**src/rtl/seq_mem_arb_d1.sv**
```systemverilog
// seq_mem_arb_d1: two-port round-robin arbiter in front of a single-port
// sequential memory. One memory operation is in flight at a time, and each
// operation walks through IDLE -> ISSUE -> WAIT -> RESP.
module seq_mem_arb_d1 #(
  parameter int WIDTH    = 32,
  parameter int IDX_SIZE = 4
) (
  input  logic                clk,
  input  logic                reset,
  // requester 0
  input  logic [IDX_SIZE-1:0] p0_addr0,
  input  logic                p0_read_en,
  input  logic                p0_write_en,
  input  logic [WIDTH-1:0]    p0_in,
  output logic [WIDTH-1:0]    p0_out,
  output logic                p0_read_done,
  output logic                p0_write_done,
  // requester 1
  input  logic [IDX_SIZE-1:0] p1_addr0,
  input  logic                p1_read_en,
  input  logic                p1_write_en,
  input  logic [WIDTH-1:0]    p1_in,
  output logic [WIDTH-1:0]    p1_out,
  output logic                p1_read_done,
  output logic                p1_write_done,
  // shared memory
  output logic [IDX_SIZE-1:0] mem_addr0,
  output logic                mem_read_en,
  output logic                mem_write_en,
  output logic [WIDTH-1:0]    mem_in,
  input  logic [WIDTH-1:0]    mem_out,
  input  logic                mem_read_done,
  input  logic                mem_write_done
);

  typedef enum logic [1:0] {S_IDLE, S_ISSUE, S_WAIT, S_RESP} state_e;

  state_e                         state_q, state_d;
  logic                           ptr_q, ptr_d;    // favoured port on a tie
  logic                           gnt_q, gnt_d;    // port being served
  logic                           wr_q, wr_d;      // latched op: 1 = write
  logic [IDX_SIZE-1:0]            addr_q, addr_d;
  logic [WIDTH-1:0]               data_q, data_d;
  logic [1:0][WIDTH-1:0]          out_q, out_d;    // per-port read result

  // Per-port request views, packed so the grant can index them.
  logic [1:0]                     req;
  logic [1:0]                     wr_req;
  logic [1:0][IDX_SIZE-1:0]       addr_in;
  logic [1:0][WIDTH-1:0]          data_in;
  logic                           sel;

  assign req     = {p1_read_en | p1_write_en, p0_read_en | p0_write_en};
  assign wr_req  = {p1_write_en, p0_write_en};
  assign addr_in = {p1_addr0, p0_addr0};
  assign data_in = {p1_in, p0_in};

  // Pick the winner: the pointer breaks a tie, and a lone requester always wins.
  assign sel = (&req) ? ptr_q : req[1];

  // State, grant latches and read-result registers.
  always_ff @(posedge clk or posedge reset) begin
    if (reset) begin
      state_q <= S_IDLE;
      ptr_q   <= 1'b0;
      gnt_q   <= 1'b0;
      wr_q    <= 1'b0;
      addr_q  <= '0;
      data_q  <= '0;
      out_q   <= '0;
    end else begin
      state_q <= state_d;
      ptr_q   <= ptr_d;
      gnt_q   <= gnt_d;
      wr_q    <= wr_d;
      addr_q  <= addr_d;
      data_q  <= data_d;
      out_q   <= out_d;
    end
  end

  // Next-state logic. Requests are only looked at in IDLE, and memory
  // completions only in WAIT, so stray done pulses are harmless.
  always_comb begin
    state_d = state_q;
    ptr_d   = ptr_q;
    gnt_d   = gnt_q;
    wr_d    = wr_q;
    addr_d  = addr_q;
    data_d  = data_q;
    out_d   = out_q;
    case (state_q)
      S_IDLE: begin
        if (|req) begin
          gnt_d   = sel;
          wr_d    = wr_req[sel];      // a write beats a read on the same port
          addr_d  = addr_in[sel];
          data_d  = data_in[sel];
          state_d = S_ISSUE;
        end
      end
      S_ISSUE: state_d = S_WAIT;
      S_WAIT: begin
        if (wr_q ? mem_write_done : mem_read_done) begin
          state_d = S_RESP;
          if (!wr_q) out_d[gnt_q] = mem_out;
        end
      end
      S_RESP: begin
        ptr_d   = ~gnt_q;             // favour the other port next time
        state_d = S_IDLE;
      end
      default: state_d = S_IDLE;
    endcase
  end

  // The memory bus is driven only during ISSUE and stays zero otherwise.
  always_comb begin
    mem_read_en  = 1'b0;
    mem_write_en = 1'b0;
    mem_addr0    = '0;
    mem_in       = '0;
    if (state_q == S_ISSUE) begin
      mem_read_en  = ~wr_q;
      mem_write_en = wr_q;
      mem_addr0    = addr_q;
      mem_in       = data_q;
    end
  end

  // Completion pulses go to the granted port during RESP only.
  always_comb begin
    p0_read_done  = 1'b0;
    p0_write_done = 1'b0;
    p1_read_done  = 1'b0;
    p1_write_done = 1'b0;
    if (state_q == S_RESP) begin
      p0_read_done  = ~gnt_q & ~wr_q;
      p0_write_done = ~gnt_q &  wr_q;
      p1_read_done  =  gnt_q & ~wr_q;
      p1_write_done =  gnt_q &  wr_q;
    end
  end

  assign p0_out = out_q[0];
  assign p1_out = out_q[1];

endmodule

```
**config.mk**
```make
export PLATFORM = asap7
export DESIGN_NAME = seq_mem_arb_d1
export DESIGN_NICKNAME = d
export VERILOG_FILES = /design/src/rtl/seq_mem_arb_d1.sv
export SDC_FILE = /design/constraint.sdc
export NUM_CORES = 1
export LEC_CHECK = 0
export ABC_AREA = 1
export BUFFER_PORTS_ARGS = -buffer_cell BUFx2_ASAP7_75t_R
export CAP_MARGIN = 15
export CORE_MARGIN = 1.2
export CORE_UTILIZATION = 56
export CORNER = TC
export CTS_CLUSTER_SIZE = 24
export DETAILED_ROUTE_END_ITERATION = 10
export GPL_ROUTABILITY_DRIVEN = 0
export HOLD_SLACK_MARGIN = 8.0
export PLACE_DENSITY = 0.84
export SETUP_SLACK_MARGIN = 30.0
export SYNTH_ARGS = -nofsm -noshare
export SYNTH_HDL_FRONTEND = slang
export SYNTH_SLANG_ARGS = --single-unit
export TNS_END_PERCENT = 50
```
**constraint.sdc**
```tcl
# times in ps, capacitances in fF
create_clock -name clk -period 500 [get_ports clk]
set_input_delay 50 -clock clk [delete_from_list [all_inputs] [get_ports clk]]
set_output_delay 50 -clock clk [all_outputs]
set_load 2 [all_outputs]
```
==> impl_summary.log, run 1 <==
[metrics] status: finished clean
[metrics] total power density per cell area: 11700 nW/um^2
[metrics] number of placed I/O pins: 218
[metrics] Die Area: 231 um^2
[metrics] type of element capturing the critical path: register
[metrics] effective utilization at floorplan: 57.9%
[metrics] area share of the leading cell type in the synthesized netlist: 43.5%
[metrics] number of vias in the routed layout: 7183
[metrics] number of antenna cells inserted: 0
[metrics] cts repair resizes: 0
[metrics] share of the cycle needed by the critical path after routing: 76.5%
[metrics] placed inst area: 112 um^2
[metrics] static power due to leakage: 78.1 nW
[metrics] die width: 15.2 um
[metrics] Most used DFF post-synth: DFFASRHQNx1
[metrics] number of global-route vias before repair: 6819
[metrics] worst-case vdd ir drop: 3.54 mV
[metrics] skew final: 4.61 ps
[metrics] final design area excluding fillers: 120 um^2
[metrics] unrepaired setup endpoints after global routing: false
[metrics] count of antenna-violating nets left after detailed routing: 0
[metrics] dominant cell by count in the synthesized netlist: NAND2x1
[metrics] Filler Cells Inserted: 847
[metrics] post-layout total power: 1.40 mW
[metrics] Post-Place Worst Slack: 146 ps
[metrics] R2R setup slack: 117 ps
[metrics] Port Buffers: 217
[metrics] share of cells above drive strength 1: 33.0%
[metrics] Layout Area Growth over Synthesis: 30.5%
[metrics] Clk pin slew, worst setup/hold paths: 31 ps
[metrics] H-tree depth: 3
[metrics] Largest delay share family, worst path: buffers and inverters
[metrics] minimum period implied by the final worst setup slack: 383 ps
[metrics] distinct cell type count after synthesis: 23
[metrics] fraction of the yosys area taken by sequential cells: 43.5%
[metrics] Clock Latency Late Sink: 67 ps
[metrics] cells after synthesis: 707
[metrics] post-route DRC violation count: 0
[metrics] number of maximum-capacitance constraint violations: 0
[metrics] clock sink total: 105
[metrics] number of buffers created by CTS: 9
[metrics] minimum setup slack in the final design: 117 ps
[metrics] R2R depth: 7
[metrics] area of the mapped netlist: 91.6 um^2
[metrics] cell-by-cell listing of the critical path: OAI21x1, BUFx3, NAND2x2, INVx8, NOR2x1, OAI21x1, BUFx2
[metrics] most instantiated cells after synthesis: NAND2x1 (213), INVx1 (131), DFFASRHQNx1 (105), NOR2x1 (62), AOI21x1 (48)
[metrics] area of the core: 158 um^2
[metrics] CP Data Arrival Time: 434 ps
[metrics] slew at the pin with the worst max-slew slack: 192 ps
[metrics] site row count: 46
[metrics] drt first-iter violations: 112
[metrics] CP Class: reg -> reg
[metrics] TNS Setup: 0 ps
[metrics] flip-flop and latch count after synthesis: 105
[metrics] detailed-routing iteration count for the pre-antenna-repair pass: 4
[metrics] count of warnings emitted by yosys: 1
[metrics] data required time of the critical path: 551 ps
[metrics] post-DR wirelength/cell: 1.78 um
[metrics] number of hold violations in the final report: 0
[metrics] detailed-route vias per instance: 6.04
[metrics] total half-perimeter wirelength after legalization and detailed placement: 1500 um
[metrics] height of the chip: 15.2 um
[metrics] critical-path cell with the highest stage delay: DFFASRHQNx1
[metrics] final core utilization: 75.5%
[metrics] path type of the worst min-delay path: in -> async
[metrics] Setup Viol. Count Final: 0
[metrics] WP buf/inv: 3
[metrics] Tot GR Track Use: 11.2%
[metrics] max-slew violations: 0
[metrics] syn_area_per_cell: 0.130 um^2
[metrics] Post-CTS Setup Inserts: 0
[metrics] reg2reg end: data_q[31]$_DFFE_PP0P_
[metrics] top cells by area in the synthesized netlist: DFFASRHQNx1 (43%), NAND2x1 (20%), INVx1 (6.3%)
[metrics] async set or reset register ratio after synthesis: 100%
[metrics] Detailed Route WL: 2120 um
[metrics] remaining max-slew budget at the tightest pin: 40.1%
[metrics] Critical Path Most Common Cell: OAI21x1
[metrics] Reg2Reg Launch Point: ptr_q$_DFFE_PP0P_
[metrics] global route total overflow: 0
[metrics] library cell occupying the most area in the post-synthesis netlist: DFFASRHQNx1
[metrics] Highest Clock Rate: 2610 MHz
[metrics] clock tree from TritonCTS: done
[metrics] Root Buffer Master: BUFx4
[metrics] buffer depth of the longest clock path: 2
[metrics] layout net count: 1205
[metrics] maximum number of pins on one net before global-route repair: 56
[metrics] maximum fanout count along the critical path: 36
[metrics] longest individual stage delay on the worst path: 78 ps
[metrics] global-route wire length before repair: 3330 um
[metrics] Worst Setup Start Kind: register
-- registers in the layout, indices dropped and copies added, names as in the netlist --
name     cells
p1_out      32
gnt_q        1
data_q      32
wr_q         1
state_q      2
ptr_q        1
addr_q       4
p0_out      32
-- through the flow --
| step | instances | hold slack (ps) |
|---|---|---|
| 6_report | 1190 | 7.83 |
| 5_1_grt | 1190 | 9.01 |
| 4_1_cts | 1190 | 9.34 |
| 3_5_place_dp | 1092 | 69.7 |
| 3_3_place_gp | 1092 | 69.7 |
| 2_1_floorplan | 811 | 55.1 |
-- worst max-delay path by stage --
stage	to	cells after the start	start	slack (ps)
final	data_q[31]$_DFFE_PP0P_	7	ptr_q$_DFFE_PP0P_	117
after floorplan	addr_q[0]$_DFFE_PP0P_	1	reset	171
after global placement	p1_out[6]$_DFFE_PP0P_	6	state_q[1]$_DFFE_PP0P_	151
after detailed placement	data_q[31]$_DFFE_PP0P_	7	p0_write_en	146
after CTS	data_q[31]$_DFFE_PP0P_	7	ptr_q$_DFFE_PP0P_	132
after global routing	data_q[31]$_DFFE_PP0P_	7	ptr_q$_DFFE_PP0P_	105
-- cell families after synthesis --
family	share of synthesized area, %
DFF	43.5
other	0.0477
and+or+nand+nor	35.9
AOI/OAI and AO/OA	9.95
buffers and inverters	10.7
-- routing by layer --
layer  vias up  routed length [um]  track usage, %
M1        2743                   -               -
M2        3752                 662            23.7
M3         531                1010            21.8
M4         157                 281            4.47
M5           0                 161            5.39
M6           0                   0               0
M7           -                   0               0
-- worst reg2reg max path, stage by stage, from the launching register on --
cell and delay (ps):
DFFASRHQNx1 78, OAI21x1 15, BUFx3 54, NAND2x2 70, INVx8 67, NOR2x1 45
OAI21x1 17, BUFx2 20
-- layout make-up --
type / instances / area [um^2] / area share, %
tie: 105 / 4.59 / 3.84
tap: 92 / 2.68 / 2.24
inverter: 134 / 6.04 / 5.05
clock buffer: 10 / 1.09 / 0.915
timing repair buffer: 307 / 22.6 / 18.9
multi-input combinational: 431 / 42.0 / 35.1
clock inverter: 6 / 0.816 / 0.683
sequential: 105 / 39.8 / 33.3
-- layout by cell type (no fill, tap or decap), types with 2 or more instances in the layout --
cell | synthesis | routed
BUFx2 | 16 | 299
NAND2x1 | 213 | 213
INVx1 | 131 | 130
DFFASRHQNx1 | 105 | 105
TIEHIx1 | 1 | 105
NOR2x1 | 62 | 62
AOI21x1 | 48 | 48
AND3x1 | 43 | 43
OAI21x1 | 27 | 27
NAND2x2 | 26 | 26
BUFx4 | 0 | 9
NOR2x2 | 7 | 7
BUFx3 | 10 | 7
INVx3 | 1 | 3
INVx6 | 0 | 2
-- where the power goes --
part / internal (mW) / total, mW / switching [mW]
combinational: 0.313 / 0.800 / 0.487
sequential: 0.412 / 0.459 / 0.0466
clock: 0.0469 / 0.137 / 0.0896
total: 0.772 / 1.40 / 0.623
-- what timing repair did --
action | CTS | global route
hold buffers | 82 | 0
hold endpoints to repair | 101 | 0
endpoints found under the setup margin | 0 | 0
Power figures use the tool's default switching activity.
==> run 2: changes to the inputs <==
--- a/config.mk
+++ b/config.mk
@@ -9,13 +9,13 @@
 export BUFFER_PORTS_ARGS = -buffer_cell BUFx2_ASAP7_75t_R
 export CAP_MARGIN = 15
 export CORE_MARGIN = 1.2
-export CORE_UTILIZATION = 56
+export CORE_UTILIZATION = 53
 export CORNER = TC
 export CTS_CLUSTER_SIZE = 24
 export DETAILED_ROUTE_END_ITERATION = 10
 export GPL_ROUTABILITY_DRIVEN = 0
 export HOLD_SLACK_MARGIN = 8.0
-export PLACE_DENSITY = 0.84
+export PLACE_DENSITY = 0.8
 export SETUP_SLACK_MARGIN = 30.0
 export SYNTH_ARGS = -nofsm -noshare
 export SYNTH_HDL_FRONTEND = slang
==> constraint.sdc (replaced) <==
# times in ps, capacitances in fF
create_clock -name clk -period 400 [get_ports clk]
set_input_delay 40 -clock clk [delete_from_list [all_inputs] [get_ports clk]]
set_output_delay 40 -clock clk [all_outputs]
set_load 2 [all_outputs]
==> impl_summary.log, run 2 (synthesis gave the netlist of run 1 again) <==
[metrics] site row count: 48 (was 46)
[metrics] number of antenna cells inserted: 0 (unchanged)
[metrics] Setup Viol. Count Final: 0 (unchanged)
[metrics] path type of the worst min-delay path: in -> reg (was in -> async)
[metrics] share of cells above drive strength 1: 39.4% (was 33.0%)
[metrics] layout net count: 1321 (was 1205)
[metrics] CP Data Arrival Time: 304 ps (was 434 ps)
[metrics] buffer depth of the longest clock path: 2 (unchanged)
[metrics] Reg area: 39.8 um^2 (unchanged)
[metrics] skew final: 4.42 ps (was 4.61 ps)
[metrics] reg2reg end: data_q[31]$_DFFE_PP0P_ (unchanged)
[metrics] WL M2: 728 um (was 662 um)
[metrics] unrepaired setup endpoints after global routing: false (unchanged)
[metrics] detailed-route vias per instance: 5.92 (was 6.04)
[metrics] post-route DRC violation count: 0 (unchanged)
[metrics] number of maximum-capacitance constraint violations: 0 (unchanged)
[metrics] critical-path cell with the highest stage delay: DFFASRHQNx1 (unchanged)
[metrics] Largest delay share family, worst path: buffers and inverters (unchanged)
[metrics] total stage count of the critical path: 4 (was 7)
[metrics] Comb pwr share: 59.4% (was 57.3%)
[metrics] Detailed Route WL: 2330 um (was 2120 um)
[metrics] relative contribution of the clock network to total power: 9.6% (was 9.8%)
[metrics] Int Pwr: 1.03 mW (was 0.772 mW)
[metrics] max-slew violations: 0 (unchanged)
[metrics] Highest Clock Rate: 2910 MHz
[metrics] slew at the pin with the worst max-slew slack: 211 ps (was 192 ps)
[metrics] WL M4: 294 um (was 281 um)
[metrics] Layout Area Growth over Synthesis: 40.3% (was 30.5%)
[metrics] most common cell after layout, fill and taps aside: BUFx2 (unchanged)
[metrics] static power due to leakage: 87.4 nW (was 78.1 nW)
[metrics] die width: 15.5 um (was 15.2 um)
[metrics] Tot GR Track Use: 11.7% (was 11.2%)
[metrics] Routed M3 length: 1140 um (was 1010 um)
[metrics] drt first-iter violations: 170 (was 112)
[metrics] minimum period implied by the final worst setup slack: 344 ps
[metrics] total power density per cell area: 14200 nW/um^2 (was 11700 nW/um^2)
[metrics] longest individual stage delay on the worst path: 82 ps (was 78 ps)
[metrics] share of the cycle needed by the critical path after routing: 85.9%
[metrics] number of vias in the routed layout: 7749 (was 7183)
[metrics] clock tree from TritonCTS: done (unchanged)
[metrics] R2R setup slack: 64 ps (was 117 ps)
[metrics] number of buffers created by CTS: 9 (unchanged)
[metrics] worst setup path endpoint: mem_addr0[1] (was data_q[31]$_DFFE_PP0P_)
[metrics] Filler Cells Inserted: 814 (was 847)
[metrics] number of placed I/O pins: 218 (unchanged)
[metrics] area of the core: 169 um^2 (was 158 um^2)
[metrics] most frequent cells in the layout: BUFx2 (410), NAND2x1 (213), INVx1 (130), DFFASRHQNx1 (105), TIEHIx1 (105) (was BUFx2 (299), NAND2x1 (213), INVx1 (130), DFFASRHQNx1 (105), TIEHIx1 (105))
[metrics] Die Area: 242 um^2 (was 231 um^2)
[metrics] R2R depth: 7 (unchanged)
[metrics] Clk pin slew, worst setup/hold paths: 31 ps (about the same)
[metrics] global route total overflow: 0 (unchanged)
[metrics] cell-by-cell listing of the critical path: INVx1, BUFx3, AND3x1, BUFx2 (was OAI21x1, BUFx3, NAND2x2, INVx8, NOR2x1, OAI21x1, BUFx2)
[metrics] WP buf/inv: 3 (unchanged)
[metrics] Clock Latency Late Sink: 67 ps (about the same)
[metrics] effective utilization at floorplan: 54.1% (was 57.9%)
[metrics] H-tree depth: 3 (unchanged)
[metrics] count of antenna-violating nets left after detailed routing: 0 (unchanged)
[metrics] switching power as a share of total power: 43.8% (was 44.7%)
[metrics] minimum setup slack in the final design: 56.3 ps (was 117 ps)
[metrics] TNS Setup: 0 ps (unchanged)
[metrics] type of element capturing the critical path: output pin (was register)
[metrics] Reg2Reg Launch Point: state_q[1]$_DFFE_PP0P_ (was ptr_q$_DFFE_PP0P_)
[metrics] maximum fanout count along the critical path: 39 (was 36)
[metrics] clock sink total: 105 (unchanged)
[metrics] global-route wire length before repair: 3670 um (was 3330 um)
[metrics] Critical path origin: state_q[0]$_DFFE_PP0P_ (was ptr_q$_DFFE_PP0P_)
[metrics] switching power total: 0.801 mW (was 0.623 mW)
[metrics] height of the chip: 15.5 um (was 15.2 um)
[metrics] remaining max-slew budget at the tightest pin: 34.2% (was 40.1%)
[metrics] number of global-route vias before repair: 7532 (was 6819)
[metrics] Multi-input gate area: 42.0 um^2 (unchanged)
[metrics] worst-case vdd ir drop: 4.48 mV (was 3.54 mV)
[metrics] detailed-routing iteration count for the pre-antenna-repair pass: 4 (unchanged)
[metrics] post-DR wirelength/cell: 1.77 um (was 1.78 um)
[metrics] register share of total power: 31.0% (was 32.9%)
[metrics] CP Class: reg -> out (was reg -> reg)
[metrics] Post-Place Worst Slack: 81.4 ps (was 146 ps)
[metrics] Root Buffer Master: BUFx4 (unchanged)
[metrics] maximum number of pins on one net before global-route repair: 58 (was 56)
[metrics] cell count of the worst hold path: 4
[metrics] data required time of the critical path: 360 ps (was 551 ps)
[metrics] status: finished clean (unchanged)
[metrics] total half-perimeter wirelength after legalization and detailed placement: 1510 um (was 1500 um)
[metrics] Worst Setup Start Kind: register (unchanged)
[metrics] Port Buffers: 217 (unchanged)
[metrics] number of hold violations in the final report: 0 (unchanged)
[run 2: cell count changes in the layout (fill, tap and decap cells not counted), sizes merged]
cell / previous run / this run
BUF: 317 / 434
INV: 139 / 138
[run 2: tightest hold or removal path: stages]
cell,delay [ps]
BUFx2,18
NAND2x1,11
AND2x2,20
AOI21x1,8
[run 2: repair_timing]
| item | 4_1_cts | 5_1_grt |
|---|---|---|
| endpoints found under the setup margin | 0 | 0 |
| setup buffers | 0 | 0 |
| endpoints found under the hold margin | 105 | 8 |
| hold buffers | 188 | 5 |
| gates resized for setup | 0 | 0 |
[run 2: worst min path at each step]
stage	slack [ps]	end	startpoint
2_1_floorplan	45	data_q[0]$_DFFE_PP0P_	p0_in[0]
3_3_place_gp	65	data_q[3]$_DFFE_PP0P_	p0_in[3]
3_5_place_dp	66	data_q[1]$_DFFE_PP0P_	p0_in[1]
4_1_cts	8	p0_out[9]$_DFFE_PP0P_	mem_out[9]
5_1_grt	9	wr_q$_DFFE_PP0P_	p1_write_en
6_report	12	wr_q$_DFFE_PP0P_	p1_write_en
[run 2: layer usage]
metal,up-vias,global-route usage [%],share of wire (%)
M7,-,0,0
M6,0,0,0
M5,0,5.33,6.9
M4,146,3.41,13
M3,615,23.7,49
M2,4013,25.1,31
M1,2975,-,-
[run 2: area by class of cell]
| cell class | instances | area share [%] |
|---|---|---|
| Clock inverter | 5 | 0.488 |
| Timing Repair Buffer | 423 | 24.4 |
| Tap cell | 96 | 2.18 |
| Multi-Input combinational cell | 431 | 32.7 |
| Tie cell | 105 | 3.57 |
| Clock buffer | 11 | 1.03 |
| Sequential cell | 105 | 31.0 |
| Inverter | 134 | 4.70 |
[run 2: power by group through the flow]
stage | combinational (mW) | sequential [mW] | clock, mW
after global routing | 1.14 | 0.574 | 0.187
after floorplan | 0.760 | 0.571 | 0
after detailed placement | 0.967 | 0.577 | 0
final | 1.09 | 0.567 | 0.175
after CTS | 1.08 | 0.566 | 0.178
after global placement | 0.961 | 0.575 | 0
[run 2: metrics by stage]
| stage | utilization, % | hold slack, ps | total power, mW | cell area, um^2 | std cells |
|---|---|---|---|---|---|
| 2_1_floorplan | - | 45.1 | 1.33 | 96.2 | 811 |
| 3_3_place_gp | 66.4 | 65.4 | 1.54 | 112 | 1101 |
| 3_5_place_dp | 66.4 | 65.9 | 1.54 | 112 | 1101 |
| 4_1_cts | 75.7 | 8.02 | 1.82 | 128 | 1305 |
| 5_1_grt | 75.9 | 8.73 | 1.90 | 128 | 1310 |
| 6_report | 75.9 | 11.7 | 1.83 | 128 | 1310 |
==> run 3: changes to the inputs <==
--- a/config.mk
+++ b/config.mk
@@ -8,7 +8,7 @@
 export ABC_AREA = 1
 export BUFFER_PORTS_ARGS = -buffer_cell BUFx2_ASAP7_75t_R
 export CAP_MARGIN = 15
-export CORE_MARGIN = 1.2
+export CORE_MARGIN = 1
 export CORE_UTILIZATION = 53
 export CORNER = TC
 export CTS_CLUSTER_SIZE = 24
==> constraint.sdc (replaced) <==
# times in ps, capacitances in fF
create_clock -name clk -period 400 [get_ports clk]
set_input_delay 20 -clock clk [delete_from_list [all_inputs] [get_ports clk]]
set_output_delay 20 -clock clk [all_outputs]
set_load 2 [all_outputs]
==> impl_summary.log, run 3 (synthesis gave the netlist of run 1 again) <==
[metrics] most common cell after layout, fill and taps aside: BUFx2 (unchanged)
[metrics] cell-by-cell listing of the critical path: NAND2x1, AOI21x1, BUFx3, NOR2x1, AOI21x1, BUFx2 (was INVx1, BUFx3, AND3x1, BUFx2)
[metrics] skew final: 4.48 ps (was 4.42 ps)
[metrics] height of the chip: 15.1 um (was 15.5 um)
[metrics] TNS Setup: 0 ps (unchanged)
[metrics] die width: 15.1 um (was 15.5 um)
[metrics] Clk pin slew, worst setup/hold paths: 32 ps (was 31 ps)
[metrics] number of maximum-capacitance constraint violations: 0 (unchanged)
[metrics] total power density per cell area: 13600 nW/um^2 (was 14200 nW/um^2)
[metrics] number of placed I/O pins: 218 (unchanged)
[metrics] Port Buffers: 217 (unchanged)
[metrics] R2R depth: 6 (was 7)
[metrics] status: finished clean (unchanged)
[metrics] unrepaired setup endpoints after global routing: false (unchanged)
[metrics] relative contribution of the clock network to total power: 9.2% (was 9.6%)
[metrics] Detailed Route WL: 2610 um (was 2330 um)
[metrics] reg2reg end: data_q[14]$_DFFE_PP0P_ (was data_q[31]$_DFFE_PP0P_)
[metrics] Setup Viol. Count Final: 0 (unchanged)
[metrics] type of element capturing the critical path: register (was output pin)
[metrics] site row count: 48 (unchanged)
[metrics] CP Class: reg -> reg (was reg -> out)
[metrics] static power due to leakage: 99.2 nW (was 87.4 nW)
[metrics] Clock Latency Late Sink: 69 ps (was 67 ps)
[metrics] area of the core: 169 um^2 (unchanged)
[metrics] Tot GR Track Use: 12.6% (was 11.7%)
[metrics] path type of the worst min-delay path: in -> async (was in -> reg)
[metrics] Critical path origin: state_q[1]$_DFFE_PP0P_ (was state_q[0]$_DFFE_PP0P_)
[metrics] share of cells above drive strength 1: 45.6% (was 39.4%)
[metrics] Critical Path Most Common Cell: AOI21x1
[metrics] Int Pwr: 1.05 mW (was 1.03 mW)
[metrics] total half-perimeter wirelength after legalization and detailed placement: 1480 um (was 1510 um)
[metrics] hold-fix buffers at CTS: 224 (was 188)
[metrics] Highest Clock Rate: 3030 MHz (was 2910 MHz)
[metrics] Worst Setup Start Kind: register (unchanged)
[metrics] max-slew violations: 0 (unchanged)
[metrics] clock tree from TritonCTS: done (unchanged)
[metrics] R2R setup slack: 70 ps (was 64 ps)
[metrics] global route total overflow: 0 (unchanged)
[metrics] CP Data Arrival Time: 383 ps (was 304 ps)
[metrics] slew at the pin with the worst max-slew slack: 256 ps (was 211 ps)
[metrics] detailed-route vias per instance: 5.94 (was 5.92)
[metrics] number of vias in the routed layout: 8595 (was 7749)
[metrics] layout net count: 1459 (was 1321)
[metrics] effective utilization at floorplan: 54.1% (unchanged)
[metrics] count of antenna-violating nets left after detailed routing: 0 (unchanged)
[metrics] number of global-route vias before repair: 7757 (was 7532)
[metrics] global-route wire length before repair: 3720 um (was 3670 um)
[metrics] switching power as a share of total power: 44.5% (was 43.8%)
[metrics] number of hold violations in the final report: 0 (unchanged)
[metrics] most frequent cells in the layout: BUFx2 (549), NAND2x1 (213), INVx1 (130), DFFASRHQNx1 (105), TIEHIx1 (105) (was BUFx2 (410), NAND2x1 (213), INVx1 (130), DFFASRHQNx1 (105), TIEHIx1 (105))
[metrics] longest individual stage delay on the worst path: 92 ps (was 82 ps)
[metrics] Hold Worst Slack: 10.7 ps (was 11.7 ps)
[metrics] cts repair resizes: 0 (unchanged)
[metrics] maximum number of pins on one net before global-route repair: 69 (was 58)
[metrics] number of buffers created by CTS: 9 (unchanged)
[metrics] clock sink total: 105 (unchanged)
[metrics] remaining max-slew budget at the tightest pin: 20.0% (was 34.2%)
[metrics] register share of total power: 30.3% (was 31.0%)
[metrics] Reg2Reg Launch Point: state_q[1]$_DFFE_PP0P_ (unchanged)
[metrics] H-tree depth: 3 (unchanged)
[metrics] post-DR wirelength/cell: 1.80 um (was 1.77 um)
[metrics] worst-case vdd ir drop: 5.18 mV (was 4.48 mV)
[metrics] Root Buffer Master: BUFx4 (unchanged)
[metrics] data required time of the critical path: 453 ps (was 360 ps)
[metrics] Comb pwr share: 60.5% (was 59.4%)
[metrics] switching power total: 0.839 mW (was 0.801 mW)
[metrics] buffer depth of the longest clock path: 2 (unchanged)
[metrics] Post-CTS Setup Inserts: 0 (unchanged)
[metrics] share of the cycle needed by the critical path after routing: 82.4% (was 85.9%)
[metrics] drt first-iter violations: 200 (was 170)
[metrics] number of antenna cells inserted: 0 (unchanged)
[metrics] detailed-routing iteration count for the pre-antenna-repair pass: 4 (unchanged)
[metrics] maximum fanout count along the critical path: 40 (was 39)
[metrics] minimum period implied by the final worst setup slack: 330 ps (was 344 ps)
[metrics] Die Area: 229 um^2 (was 242 um^2)
[metrics] post-route DRC violation count: 0 (unchanged)
[metrics] Layout Area Growth over Synthesis: 51.3% (was 40.3%)
[metrics] critical-path cell with the highest stage delay: DFFASRHQNx1 (unchanged)
## run 3: cell types whose count changed in the layout (fill, tap and decap cells not counted), sizes merged
cell / change
BUF: +136
CKINVDC: +1
INV: +1
## run 3: metal layers
metal  up-vias  wire [um]  global-route usage (%)
M7           -          0                       0
M6           0          0                       0
M5           0        142                    4.94
M4         152        364                    4.71
M3         743       1340                    25.7
M2        4449        769                    26.5
M1        3251          -                       -
## run 3: layout make-up
class                           count  area (um^2)
Timing Repair Buffer              561         41.2
Tie cell                          105         4.59
Clock buffer                        9        0.919
Sequential cell                   105         39.8
Fill cell                         681         30.8
Multi-Input combinational cell    431         42.0
Tap cell                           96         2.80
Clock inverter                      7         1.18
Inverter                          134         6.04
## run 3: metrics by stage
step                utilization [%]  total power [mW]  cells  area [um^2]  setup slack, ps
finish                         81.8              1.88   1448          139             70.4
global route                   81.8              1.95   1448          139             62.1
CTS                            77.2              1.83   1340          131             80.7
detailed placement             66.3              1.54   1100          112             95.2
global placement               66.3              1.53   1100          112              102
floorplan                         -              1.33    811         96.2              101
## run 3: how the worst max path moves through the flow
| stage | to | slack, ps |
|---|---|---|
| after floorplan | addr_q[0]$_DFFE_PP0P_ | 101 |
| after global placement | data_q[13]$_DFFE_PP0P_ | 102 |
| after detailed placement | wr_q$_DFFE_PP0P_ | 95 |
| after CTS | p1_out[22]$_DFFE_PP0P_ | 81 |
| after global routing | p1_out[22]$_DFFE_PP0P_ | 62 |
| final | data_q[14]$_DFFE_PP0P_ | 70 |
## run 3: worst max-delay path, delay by kind of cell (launching register included)
family / cells / cell delay [ps]
AND/OR/NAND/NOR: 2 / 59
buffers and inverters: 2 / 107
AO/OA/AOI/OAI: 2 / 45
flip-flops: 1 / 92
## run 3: power groups by stage
stage	Combinational, mW	Clock (mW)	Sequential [mW]
after floorplan	0.760	0	0.571
after global placement	0.957	0	0.577
after detailed placement	0.960	0	0.580
after CTS	1.08	0.173	0.569
after global routing	1.19	0.183	0.578
final	1.14	0.173	0.572
